### src/rtl/object_centroid_tracker_pkg.sv
// Shared widths and FSM state encoding for the centroid tracker.
package tracker_pkg;
    localparam int unsigned CNT_W = 17;
    localparam int unsigned SUM_W = 25;
    localparam int unsigned X_W   = 9;
    localparam int unsigned Y_W   = 8;

    typedef enum logic [1:0] {
        ACCUM,
        DIVIDE,
        PUBLISH
    } tracker_state_e;
endpackage

### src/rtl/object_centroid_tracker_seq_divider.sv
// Restoring divider, one quotient bit per cycle MSB first; DVD_W cycles after start.
module seq_divider #(
    parameter int unsigned DVD_W = 25,
    parameter int unsigned DVS_W = 17,
    parameter int unsigned Q_W   = DVD_W
) (
    input  logic             clock,
    input  logic             reset_n,
    input  logic             start_i,
    input  logic [DVD_W-1:0] dividend_i,
    input  logic [DVS_W-1:0] divisor_i,
    output logic             done_o,
    output logic [Q_W-1:0]   quotient_o
);
    localparam int unsigned ITER_W = $clog2(DVD_W);

    logic [DVD_W-1:0]  quo_q;
    logic [DVS_W-1:0]  rem_q, rem_d, dvs_q;
    logic [ITER_W-1:0] iter_q;
    logic              run_q;
    logic [DVS_W:0]    trial;
    logic              ge;

    // Remainder stays below the divisor, so DVS_W bits plus the shifted-in bit suffice.
    always_comb begin
        trial = {rem_q, quo_q[DVD_W-1]};
        ge    = (trial >= {1'b0, dvs_q});
        rem_d = ge ? DVS_W'(trial - {1'b0, dvs_q}) : trial[DVS_W-1:0];
    end

    assign done_o     = run_q && (iter_q == ITER_W'(DVD_W - 1));
    assign quotient_o = quo_q[Q_W-1:0];

    always_ff @(posedge clock or negedge reset_n) begin
        if (!reset_n) begin
            quo_q  <= '0;
            rem_q  <= '0;
            dvs_q  <= '0;
            iter_q <= '0;
            run_q  <= 1'b0;
        end else if (start_i) begin
            quo_q  <= dividend_i;
            rem_q  <= '0;
            dvs_q  <= divisor_i;
            iter_q <= '0;
            run_q  <= 1'b1;
        end else if (run_q) begin
            rem_q  <= rem_d;
            quo_q  <= {quo_q[DVD_W-2:0], ge};
            iter_q <= iter_q + ITER_W'(1);
            if (done_o) run_q <= 1'b0;
        end
    end
endmodule

### src/rtl/object_centroid_tracker.sv
// Accumulates matched pixel coordinates per frame and publishes their centroid and lock flag.
module object_centroid_tracker
    import tracker_pkg::*;
#(
    parameter int unsigned WIDTH     = 320,
    parameter int unsigned HEIGHT    = 240,
    parameter int unsigned MIN_COUNT = 64
) (
    input  logic           clock,
    input  logic           reset_n,
    input  logic           pix_valid,
    input  logic [X_W-1:0] pix_x,
    input  logic [Y_W-1:0] pix_y,
    input  logic           pix_match,
    input  logic           frame_end,
    output logic [X_W-1:0] x_pos,
    output logic [Y_W-1:0] y_pos,
    output logic           en,
    output logic           update,
    output logic           busy
);
    localparam logic [X_W:0]     WIDTH_L  = (X_W + 1)'(WIDTH);
    localparam logic [Y_W:0]     HEIGHT_L = (Y_W + 1)'(HEIGHT);
    localparam logic [CNT_W-1:0] MIN_L    = CNT_W'(MIN_COUNT);

    tracker_state_e   state_q;
    logic [CNT_W-1:0] cnt_q, cnt_d, cnt_snap;
    logic [SUM_W-1:0] sum_x_q, sum_x_d, sum_x_snap;
    logic [SUM_W-1:0] sum_y_q, sum_y_d, sum_y_snap;
    logic             hit, lock, div_start, done_x, done_y, en_next_q;
    logic [X_W-1:0]   quo_x, x_pos_q;
    logic [Y_W-1:0]   quo_y, y_pos_q;
    logic             en_q, update_q, busy_q;

    // The snapshot includes a pixel that coincides with frame_end; the next frame starts at zero.
    always_comb begin
        hit        = pix_valid & pix_match & ({1'b0, pix_x} < WIDTH_L) & ({1'b0, pix_y} < HEIGHT_L);
        cnt_snap   = cnt_q + CNT_W'(hit);
        sum_x_snap = sum_x_q + (hit ? SUM_W'(pix_x) : '0);
        sum_y_snap = sum_y_q + (hit ? SUM_W'(pix_y) : '0);
        cnt_d      = frame_end ? '0 : cnt_snap;
        sum_x_d    = frame_end ? '0 : sum_x_snap;
        sum_y_d    = frame_end ? '0 : sum_y_snap;
        lock       = (cnt_snap >= MIN_L);
        div_start  = (state_q == ACCUM) && frame_end && lock;
    end

    always_ff @(posedge clock or negedge reset_n) begin
        if (!reset_n) begin
            cnt_q   <= '0;
            sum_x_q <= '0;
            sum_y_q <= '0;
        end else begin
            cnt_q   <= cnt_d;
            sum_x_q <= sum_x_d;
            sum_y_q <= sum_y_d;
        end
    end

    seq_divider #(.DVD_W(SUM_W), .DVS_W(CNT_W), .Q_W(X_W)) u_div_x (
        .clock      (clock),
        .reset_n    (reset_n),
        .start_i    (div_start),
        .dividend_i (sum_x_snap),
        .divisor_i  (cnt_snap),
        .done_o     (done_x),
        .quotient_o (quo_x)
    );

    seq_divider #(.DVD_W(SUM_W), .DVS_W(CNT_W), .Q_W(Y_W)) u_div_y (
        .clock      (clock),
        .reset_n    (reset_n),
        .start_i    (div_start),
        .dividend_i (sum_y_snap),
        .divisor_i  (cnt_snap),
        .done_o     (done_y),
        .quotient_o (quo_y)
    );

    // busy lags the DIVIDE state by one cycle so it spans the 25 iteration edges.
    always_ff @(posedge clock or negedge reset_n) begin
        if (!reset_n) begin
            state_q   <= ACCUM;
            en_next_q <= 1'b0;
            x_pos_q   <= X_W'(WIDTH / 2);
            y_pos_q   <= Y_W'(HEIGHT / 2);
            en_q      <= 1'b0;
            update_q  <= 1'b0;
            busy_q    <= 1'b0;
        end else begin
            update_q <= 1'b0;
            busy_q   <= (state_q == DIVIDE);
            case (state_q)
                ACCUM: begin
                    if (frame_end) begin
                        en_next_q <= lock;
                        state_q   <= lock ? DIVIDE : PUBLISH;
                    end
                end
                DIVIDE: begin
                    if (done_x && done_y) state_q <= PUBLISH;
                end
                PUBLISH: begin
                    en_q <= en_next_q;
                    if (en_next_q) begin
                        x_pos_q <= quo_x;
                        y_pos_q <= quo_y;
                    end
                    update_q <= 1'b1;
                    state_q  <= ACCUM;
                end
                default: state_q <= ACCUM;
            endcase
        end
    end

    assign x_pos  = x_pos_q;
    assign y_pos  = y_pos_q;
    assign en     = en_q;
    assign update = update_q;
    assign busy   = busy_q;
endmodule

### config.mk
export PLATFORM = ihp-sg13g2
export DESIGN_NAME = object_centroid_tracker
export DESIGN_NICKNAME = d
export VERILOG_FILES = /design/src/rtl/object_centroid_tracker_pkg.sv /design/src/rtl/object_centroid_tracker_seq_divider.sv /design/src/rtl/object_centroid_tracker.sv
export SDC_FILE = /design/constraint.sdc
export NUM_CORES = 1
export LEC_CHECK = 0
export BUFFER_PORTS_ARGS = -buffer_cell sg13g2_buf_2
export CORE_MARGIN = 24
export CORE_UTILIZATION = 40
export CTS_CLUSTER_DIAMETER = 30
export DETAILED_ROUTE_END_ITERATION = 16
export GPL_TIMING_DRIVEN = 0
export MAX_ROUTING_LAYER = Metal4
export PLACE_DENSITY = 0.61
export SLEW_MARGIN = 25
export SYNTH_ARGS = -nofsm -noshare
export SYNTH_HDL_FRONTEND = slang
export SYNTH_HIERARCHICAL = 1
export SYNTH_SLANG_ARGS = --single-unit
### constraint.sdc
create_clock -name clock -period 2.8 [get_ports clock]
set_clock_uncertainty 0.05 [all_clocks]
set_input_delay 0.56 -clock clock [delete_from_list [all_inputs] [get_ports clock]]
set_output_delay 0.56 -clock clock [all_outputs]
set_load 0.05 [all_outputs]
==> results.cfg, run 1 <==
[pwr]
power.density_nw_per_um2 = 543
fin_total_pwr_uw = 15800
leakage_uw = 2.00
worst_ir_drop_vdd_mv = 35.0

[sta]
drv_fanout = 1
timing.final.max_slew_violations = 0
post-route-period-util = 0.945
report.final.setup_viol = 0
final-hold-violation-count = 0
fmax_mhz = 378
setup_slack_ps = 155
tightest_slew_ps = 414
rsz0062_at_grt = no
relative_slew_slack = 0.835
timing.final.crit_period_ps = 2640

[synth]
synthFlopType = dfrbpq_1
mappedNetlistArea_um2 = 23200
postSynthCellCount = 1471
yosys_warnings = 5
ys_ff_latch = 220
synth_cell_types = 40
yosysSeqAreaShare = 0.464
syn_avg_cell_area_um2 = 15.8
synth_nets = 1493

[die]
fp.dieW_um = 289
core_area_um2 = 57300
initial_core_util = 0.405
rows = 63
dieHeight_um = 289
floorplan.tapcells = 0
die-area_um2 = 83500
num_io_pins = 42

[worst_setup_path]
worst-path-max-fanout = 8
timing.critical_path.to_type = register
worstPathArrival_ps = 2860
regToRegSetupSlack_ps = 260
critical_path_class = in2reg
worstPathRequired_ps = 3020
type_of_origin_of_the_critical_path = primary input

[clock_tree]
clk_pin_slew_worst_paths_ps = 20
cts-buffers-inserted = 82
h-tree-depth = 4
tritoncts = built
cts.sinks = 220
clock_latency_reported_for_the_late_side_of_the_worst_skew_pair_ps = 390
root_buffer = buf_8
clock_tree.buffer_depth = 3
holdBufCountCts = 0

[place]
detailed_place.area_um2 = 24200
dp_hpwl_um = 34800
post-place-cells = 1603
gpl.final_weighted_congestion = 0.602
io_buffers = 36
dp_worst_slack_ps = -525

[layout]
num-nets-final = 1712
antenna-diode-count = 0
mostFrequentLayoutCells = 220 x dfrbpq_1, 172 x buf_1, 164 x o21ai_1, 162 x nand2_1, 132 x a21oi_1
drive_gt1_frac = 0.129
stdcell_area_um2 = 29100
final.fill_count = 3196
syn2layout_area_growth_pct = 25.4
mostFrequentLayoutCell = dfrbpq_1
layoutNonFillerInstCount = 1748

[min_path]
hold_class = reg2reg

[global_routing]
globalRoute.totalOverflow = 0
grt_start_max_net_pins = 17
first_global_vias = 11012
track_usage = 0.0994
grt_antenna_before_repair = 0
grt_pass1_wl_um = 72600

[outcome]
outcome = finished, violations left
failed_checks = fanout limit

[detailed_routing]
remaining_drc_errors = 0
detail-route-antenna-nets = 0
drtIter0Drc = 487
num_vias = 10830
post_drt_via_cell_ratio = 6.20
detail_route.first_pass.iterations = 5
post_drt_wl_per_cell_um = 26.5
final_wl_um = 46400

[flow_run]
cap_viol_max_count = 0
## stage by stage
step	util	hold slack (ps)	TNS, ps
2_1_floorplan	-	211	0
3_3_place_gp	0.411	225	-184770
3_5_place_dp	0.423	228	-30990
4_1_cts	0.508	234	0
5_1_grt	0.508	251	0
6_report	0.508	234	0
## report_power, final
part | switching (uW) | total, uW | internal [uW]
sequential | 390 | 5780 | 5390
clock | 1660 | 6930 | 5260
combinational | 1710 | 3090 | 1380
## flip-flops by register name, summed over array words and instances, names as in the netlist
| signal | count |
|---|---|
| u_div_y/rem_q | 17 |
| u_div_y/run_q | 1 |
| sum_x_q | 25 |
| u_div_y/quo_q | 25 |
| u_div_x/rem_q | 17 |
| cnt_q | 17 |
| y_pos | 8 |
| update | 1 |
| u_div_y/dvs_q | 17 |
| en | 1 |
| en_next_q | 1 |
| state_q | 2 |
| x_pos | 9 |
| u_div_y/iter_q | 5 |
| sum_y_q | 25 |
| u_div_x/run_q | 1 |
| u_div_x/dvs_q | 17 |
| u_div_x/iter_q | 5 |
| u_div_x/quo_q | 25 |
| busy | 1 |
## cells in the mapped netlist, types with 37 or more instances
| cell | instances | area (um^2) |
|---|---|---|
| dfrbpq_1 | 220 | 10800 |
| o21ai_1 | 164 | 1490 |
| nand2_1 | 162 | 1180 |
| a21oi_1 | 132 | 1200 |
| and2_1 | 118 | 1070 |
| xnor2_1 | 105 | 1520 |
| buf_1 | 82 | 595 |
| nor2_1 | 69 | 501 |
| inv_1 | 58 | 316 |
| nand3_1 | 42 | 381 |
| mux2_1 | 41 | 744 |
| nand2b_1 | 37 | 336 |
## worst max-delay path: stages
cell and delay, ps:
buf_8 60, buf_1 130, o21ai_1 160, nand4_1 150
buf_4 150, nor4_2 170, buf_2 140, xor2_1 140
nor3_2 100, nor2b_1 90, buf_1 190, buf_1 190
buf_2 200, buf_1 150, buf_1 190, o21ai_1 110
## cell type report
| cell class | count | area [um^2] | share of cell area |
|---|---|---|---|
| Multi-Input combinational cell | 1090 | 11100 | 0.381 |
| Sequential cell | 220 | 10800 | 0.370 |
| Clock buffer | 106 | 4590 | 0.158 |
| Timing Repair Buffer | 135 | 1060 | 0.0364 |
| Buffer | 103 | 1050 | 0.0360 |
| Inverter | 58 | 316 | 0.0108 |
| Clock inverter | 36 | 236 | 0.00810 |
## worst paths after layout
kind,depth (start not counted),end,from
worst max-delay path,16,u_div_y/quo_q[23]$_DFFE_PN0P_,pix_x[7]
worst min-delay path,2,x_pos[5]$_DFFE_PN1P_,x_pos[5]$_DFFE_PN1P_
worst max register to register,14,u_div_x/rem_q[11]$_DFFE_PN0P_,u_div_x/rem_q[0]$_DFFE_PN0P_
worst min register to register,2,x_pos[5]$_DFFE_PN1P_,x_pos[5]$_DFFE_PN1P_
max in group asynchronous,6,u_div_y/quo_q[3]$_DFFE_PN0P_,reset_n
min in group asynchronous,3,u_div_x/quo_q[18]$_DFFE_PN0P_,reset_n
## metal layers
layer,vias to the layer above,routed length [um],global-route usage
Metal1,5638,-,-
Metal2,4973,24300,0.175
Metal3,219,20700,0.117
Metal4,0,1360,0.00128
Metal5,-,0,-
## what timing repair did
| item | CTS | global route |
|---|---|---|
| gates resized for setup | 5 | 3 |
| pin swaps | 1 | 2 |
| endpoints found under the setup margin | 47 | 48 |
| setup buffers | 1 | 2 |
## kinds of logic (layout without fill, tap and decap cells)
family	count (synthesis)	after routing	share of synthesized area
DFF	220	220	0.464
and+or+nand+nor	590	590	0.228
buffers and inverters	161	438	0.0586
AOI/OAI and AO/OA	331	331	0.136
xor gates and xnor gates	126	126	0.0788
muxes	43	43	0.0338
No activity file was read; power rests on OpenSTA's default activity.
==> inputs of run 2 (changes only) <==
--- a/config.mk
+++ b/config.mk
@@ -5,11 +5,12 @@
 export SDC_FILE = /design/constraint.sdc
 export NUM_CORES = 1
 export LEC_CHECK = 0
-export BUFFER_PORTS_ARGS = -buffer_cell sg13g2_buf_2
+export CAP_MARGIN = 20
 export CORE_MARGIN = 24
 export CORE_UTILIZATION = 40
 export CTS_CLUSTER_DIAMETER = 30
 export DETAILED_ROUTE_END_ITERATION = 16
+export DONT_BUFFER_PORTS = 1
 export GPL_TIMING_DRIVEN = 0
 export MAX_ROUTING_LAYER = Metal4
 export PLACE_DENSITY = 0.61
==> run 2 against run 1 <==
Effect of this change:
- the flow still finishes with violations (fanout limit)
- combinational power is 10% lower
- design area is 4.9% lower
- critical path type unchanged
- highest routed layer unchanged
- total power is 7.9% lower
- maximum frequency is 0.99% higher
- core utilization is 2.5 points lower
- routed wire length is 5.2% lower
==> results.cfg, run 2 (synthesis gave the netlist of run 1 again) <==
[pwr]
pwr-share-comb = 0.191
worst_ir_drop_vdd_mv = 6.79
leakage_uw = 2.06
power.density_nw_per_um2 = 525
switching_share = 0.240
pwr-share-clk = 0.402
fin_total_pwr_uw = 14500
p_seq_frac = 0.407
internal_power_uw = 11100
power.net_switching_uw = 3490

[worst_setup_path]
worst-path-max-fanout = 8
worstPathArrival_ps = 2820
regToRegSetupSlack_ps = 310
path_common_cell = buf_1
worstPathRequired_ps = 3010
crit_chain = buf_8 -> buf_1 -> o21ai_1 -> nand4_1 -> buf_4 -> nor4_2 -> xor2_1 -> nor3_2 -> nor2b_1 -> buf_2 -> buf_1 -> buf_2 -> buf_1 -> buf_1 -> o21ai_1
worstSetupStartpoint = pix_x[7]
crit-reg2reg-capture = u_div_x/rem_q[3]$_DFFE_PN0P_
critical_path_class = in2reg
cp_slowest_stage_delay_ps = 230
r2r_cells = 14
regToRegStartpoint = u_div_x/rem_q[0]$_DFFE_PN0P_
worst_path_max_delay_cell = xor2_1
timing.critical_path.to_type = register
type_of_origin_of_the_critical_path = primary input

[detailed_routing]
num_vias = 10354
detail_route.first_pass.iterations = 5
detail-route-antenna-nets = 0
post_drt_wl_per_cell_um = 26.6
drtIter0Drc = 464
final_wl_um = 44000
remaining_drc_errors = 0
post_drt_via_cell_ratio = 6.27

[die]
core_area_um2 = 57300
die-area_um2 = 83500
dieHeight_um = 289
num_io_pins = 42
fp.dieW_um = 289
floorplan.tapcells = 0
rows = 63
initial_core_util = 0.405

[outcome]
outcome = finished, violations left
failed_checks = fanout limit

[sta]
fmax_mhz = 382
final-hold-violation-count = 0
report.final.setup_viol = 0
timing.final.max_slew_violations = 0
drv_fanout = 1
tightest_slew_ps = 422
timing.final.crit_period_ps = 2620
rsz0062_at_grt = no
post-route-period-util = 0.935
relative_slew_slack = 0.832

[min_path]
worstHoldEndpoint = y_pos[3]$_DFFE_PN1P_
min_path_cells = 2
hold_path_startpoint = y_pos[3]$_DFFE_PN1P_
hold_class = reg2reg

[clock_tree]
cts.sinks = 220
h-tree-depth = 4
clk_pin_slew_worst_paths_ps = 20
holdBufCountCts = 0
clock_latency_reported_for_the_late_side_of_the_worst_skew_pair_ps = 380
clock_tree.buffer_depth = 3
cts-buffers-inserted = 78
tritoncts = built
root_buffer = buf_8

[place]
io_buffers = 0
gpl.final_weighted_congestion = 0.609
dp_hpwl_um = 31800

[global_routing]
grt_start_max_net_pins = 221
track_usage = 0.0951
globalRoute.totalOverflow = 0
first_global_vias = 10700
grt_antenna_before_repair = 0
grt_pass1_wl_um = 69800

[layout]
drive_gt1_frac = 0.100
antenna-diode-count = 0
postLayoutCoreUtil = 0.484
syn2layout_area_growth_pct = 19.3
mostFrequentLayoutCells = 220 x dfrbpq_1, 164 x o21ai_1, 162 x nand2_1, 136 x buf_1, 132 x a21oi_1
mostFrequentLayoutCell = dfrbpq_1
num-nets-final = 1636
final.fill_count = 3252

[flow_run]
cap_viol_max_count = 0
run 2: cell type report:
type                            count  area, um^2  area share
Buffer                            103        1050      0.0379
Clock buffer                       87        3790       0.137
Clock inverter                     31         209     0.00754
Inverter                           58         316      0.0114
Multi-Input combinational cell   1090       11100       0.400
Sequential cell                   220       10800       0.389
Timing Repair Buffer               63         470      0.0170
run 2: how the worst max path moves through the flow:
stage | endpoint | slack, ps | depth (start not counted)
6_report | u_div_y/quo_q[23]$_DFFE_PN0P_ | 180 | 15
5_1_grt | u_div_x/quo_q[17]$_DFFE_PN0P_ | 10 | 15
4_1_cts | u_div_x/rem_q[13]$_DFFE_PN0P_ | 3 | 17
3_5_place_dp | u_div_y/quo_q[23]$_DFFE_PN0P_ | -510 | 15
3_3_place_gp | u_div_x/rem_q[12]$_DFFE_PN0P_ | -110 | 12
2_1_floorplan | u_div_x/rem_q[12]$_DFFE_PN0P_ | 430 | 13
run 2: stage by stage:
step	instance area (um^2)	hold slack, ps	TNS, ps	setup WS (ps)	std cells
final	27700	233	0	181	1652
after global routing	27700	254	0	13.8	1652
after CTS	27600	236	0	2.67	1647
after detailed placement	23600	229	-30240	-510	1529
after global placement	23200	224	-4570	-113	1471
after floorplan	23200	211	0	429	1471
run 2: routing by layer:
| layer | share of wire | routed length, um | track usage | vias up |
|---|---|---|---|---|
| Metal5 | 0 | 0 | - | - |
| Metal4 | 0.022 | 959 | 0 | 0 |
| Metal3 | 0.45 | 19800 | 0.113 | 165 |
| Metal2 | 0.53 | 23200 | 0.168 | 4719 |
| Metal1 | - | - | - | 5470 |
run 2: power by group through the flow:
stage,Sequential (uW),Clock (uW),Combinational (uW)
after floorplan,5820,0,2200
after global placement,5940,0,2610
after detailed placement,5950,0,2760
after CTS,5930,5890,2790
after global routing,6010,6050,3120
final,5920,5850,2780
run 2: critical path, delay by kind of cell:
family	cells	cell delay (ps)
AOI/OAI and AO/OA	2	270
xor gates and xnor gates	1	230
buffers and inverters	8	1180
and+or+nand+nor	4	560
run 2: timing repair:
action / CTS / global route
pin swaps: 1 / 3
endpoints found under the setup margin: 46 / 48
gates resized for setup: 5 / 4
setup buffers: 0 / 5
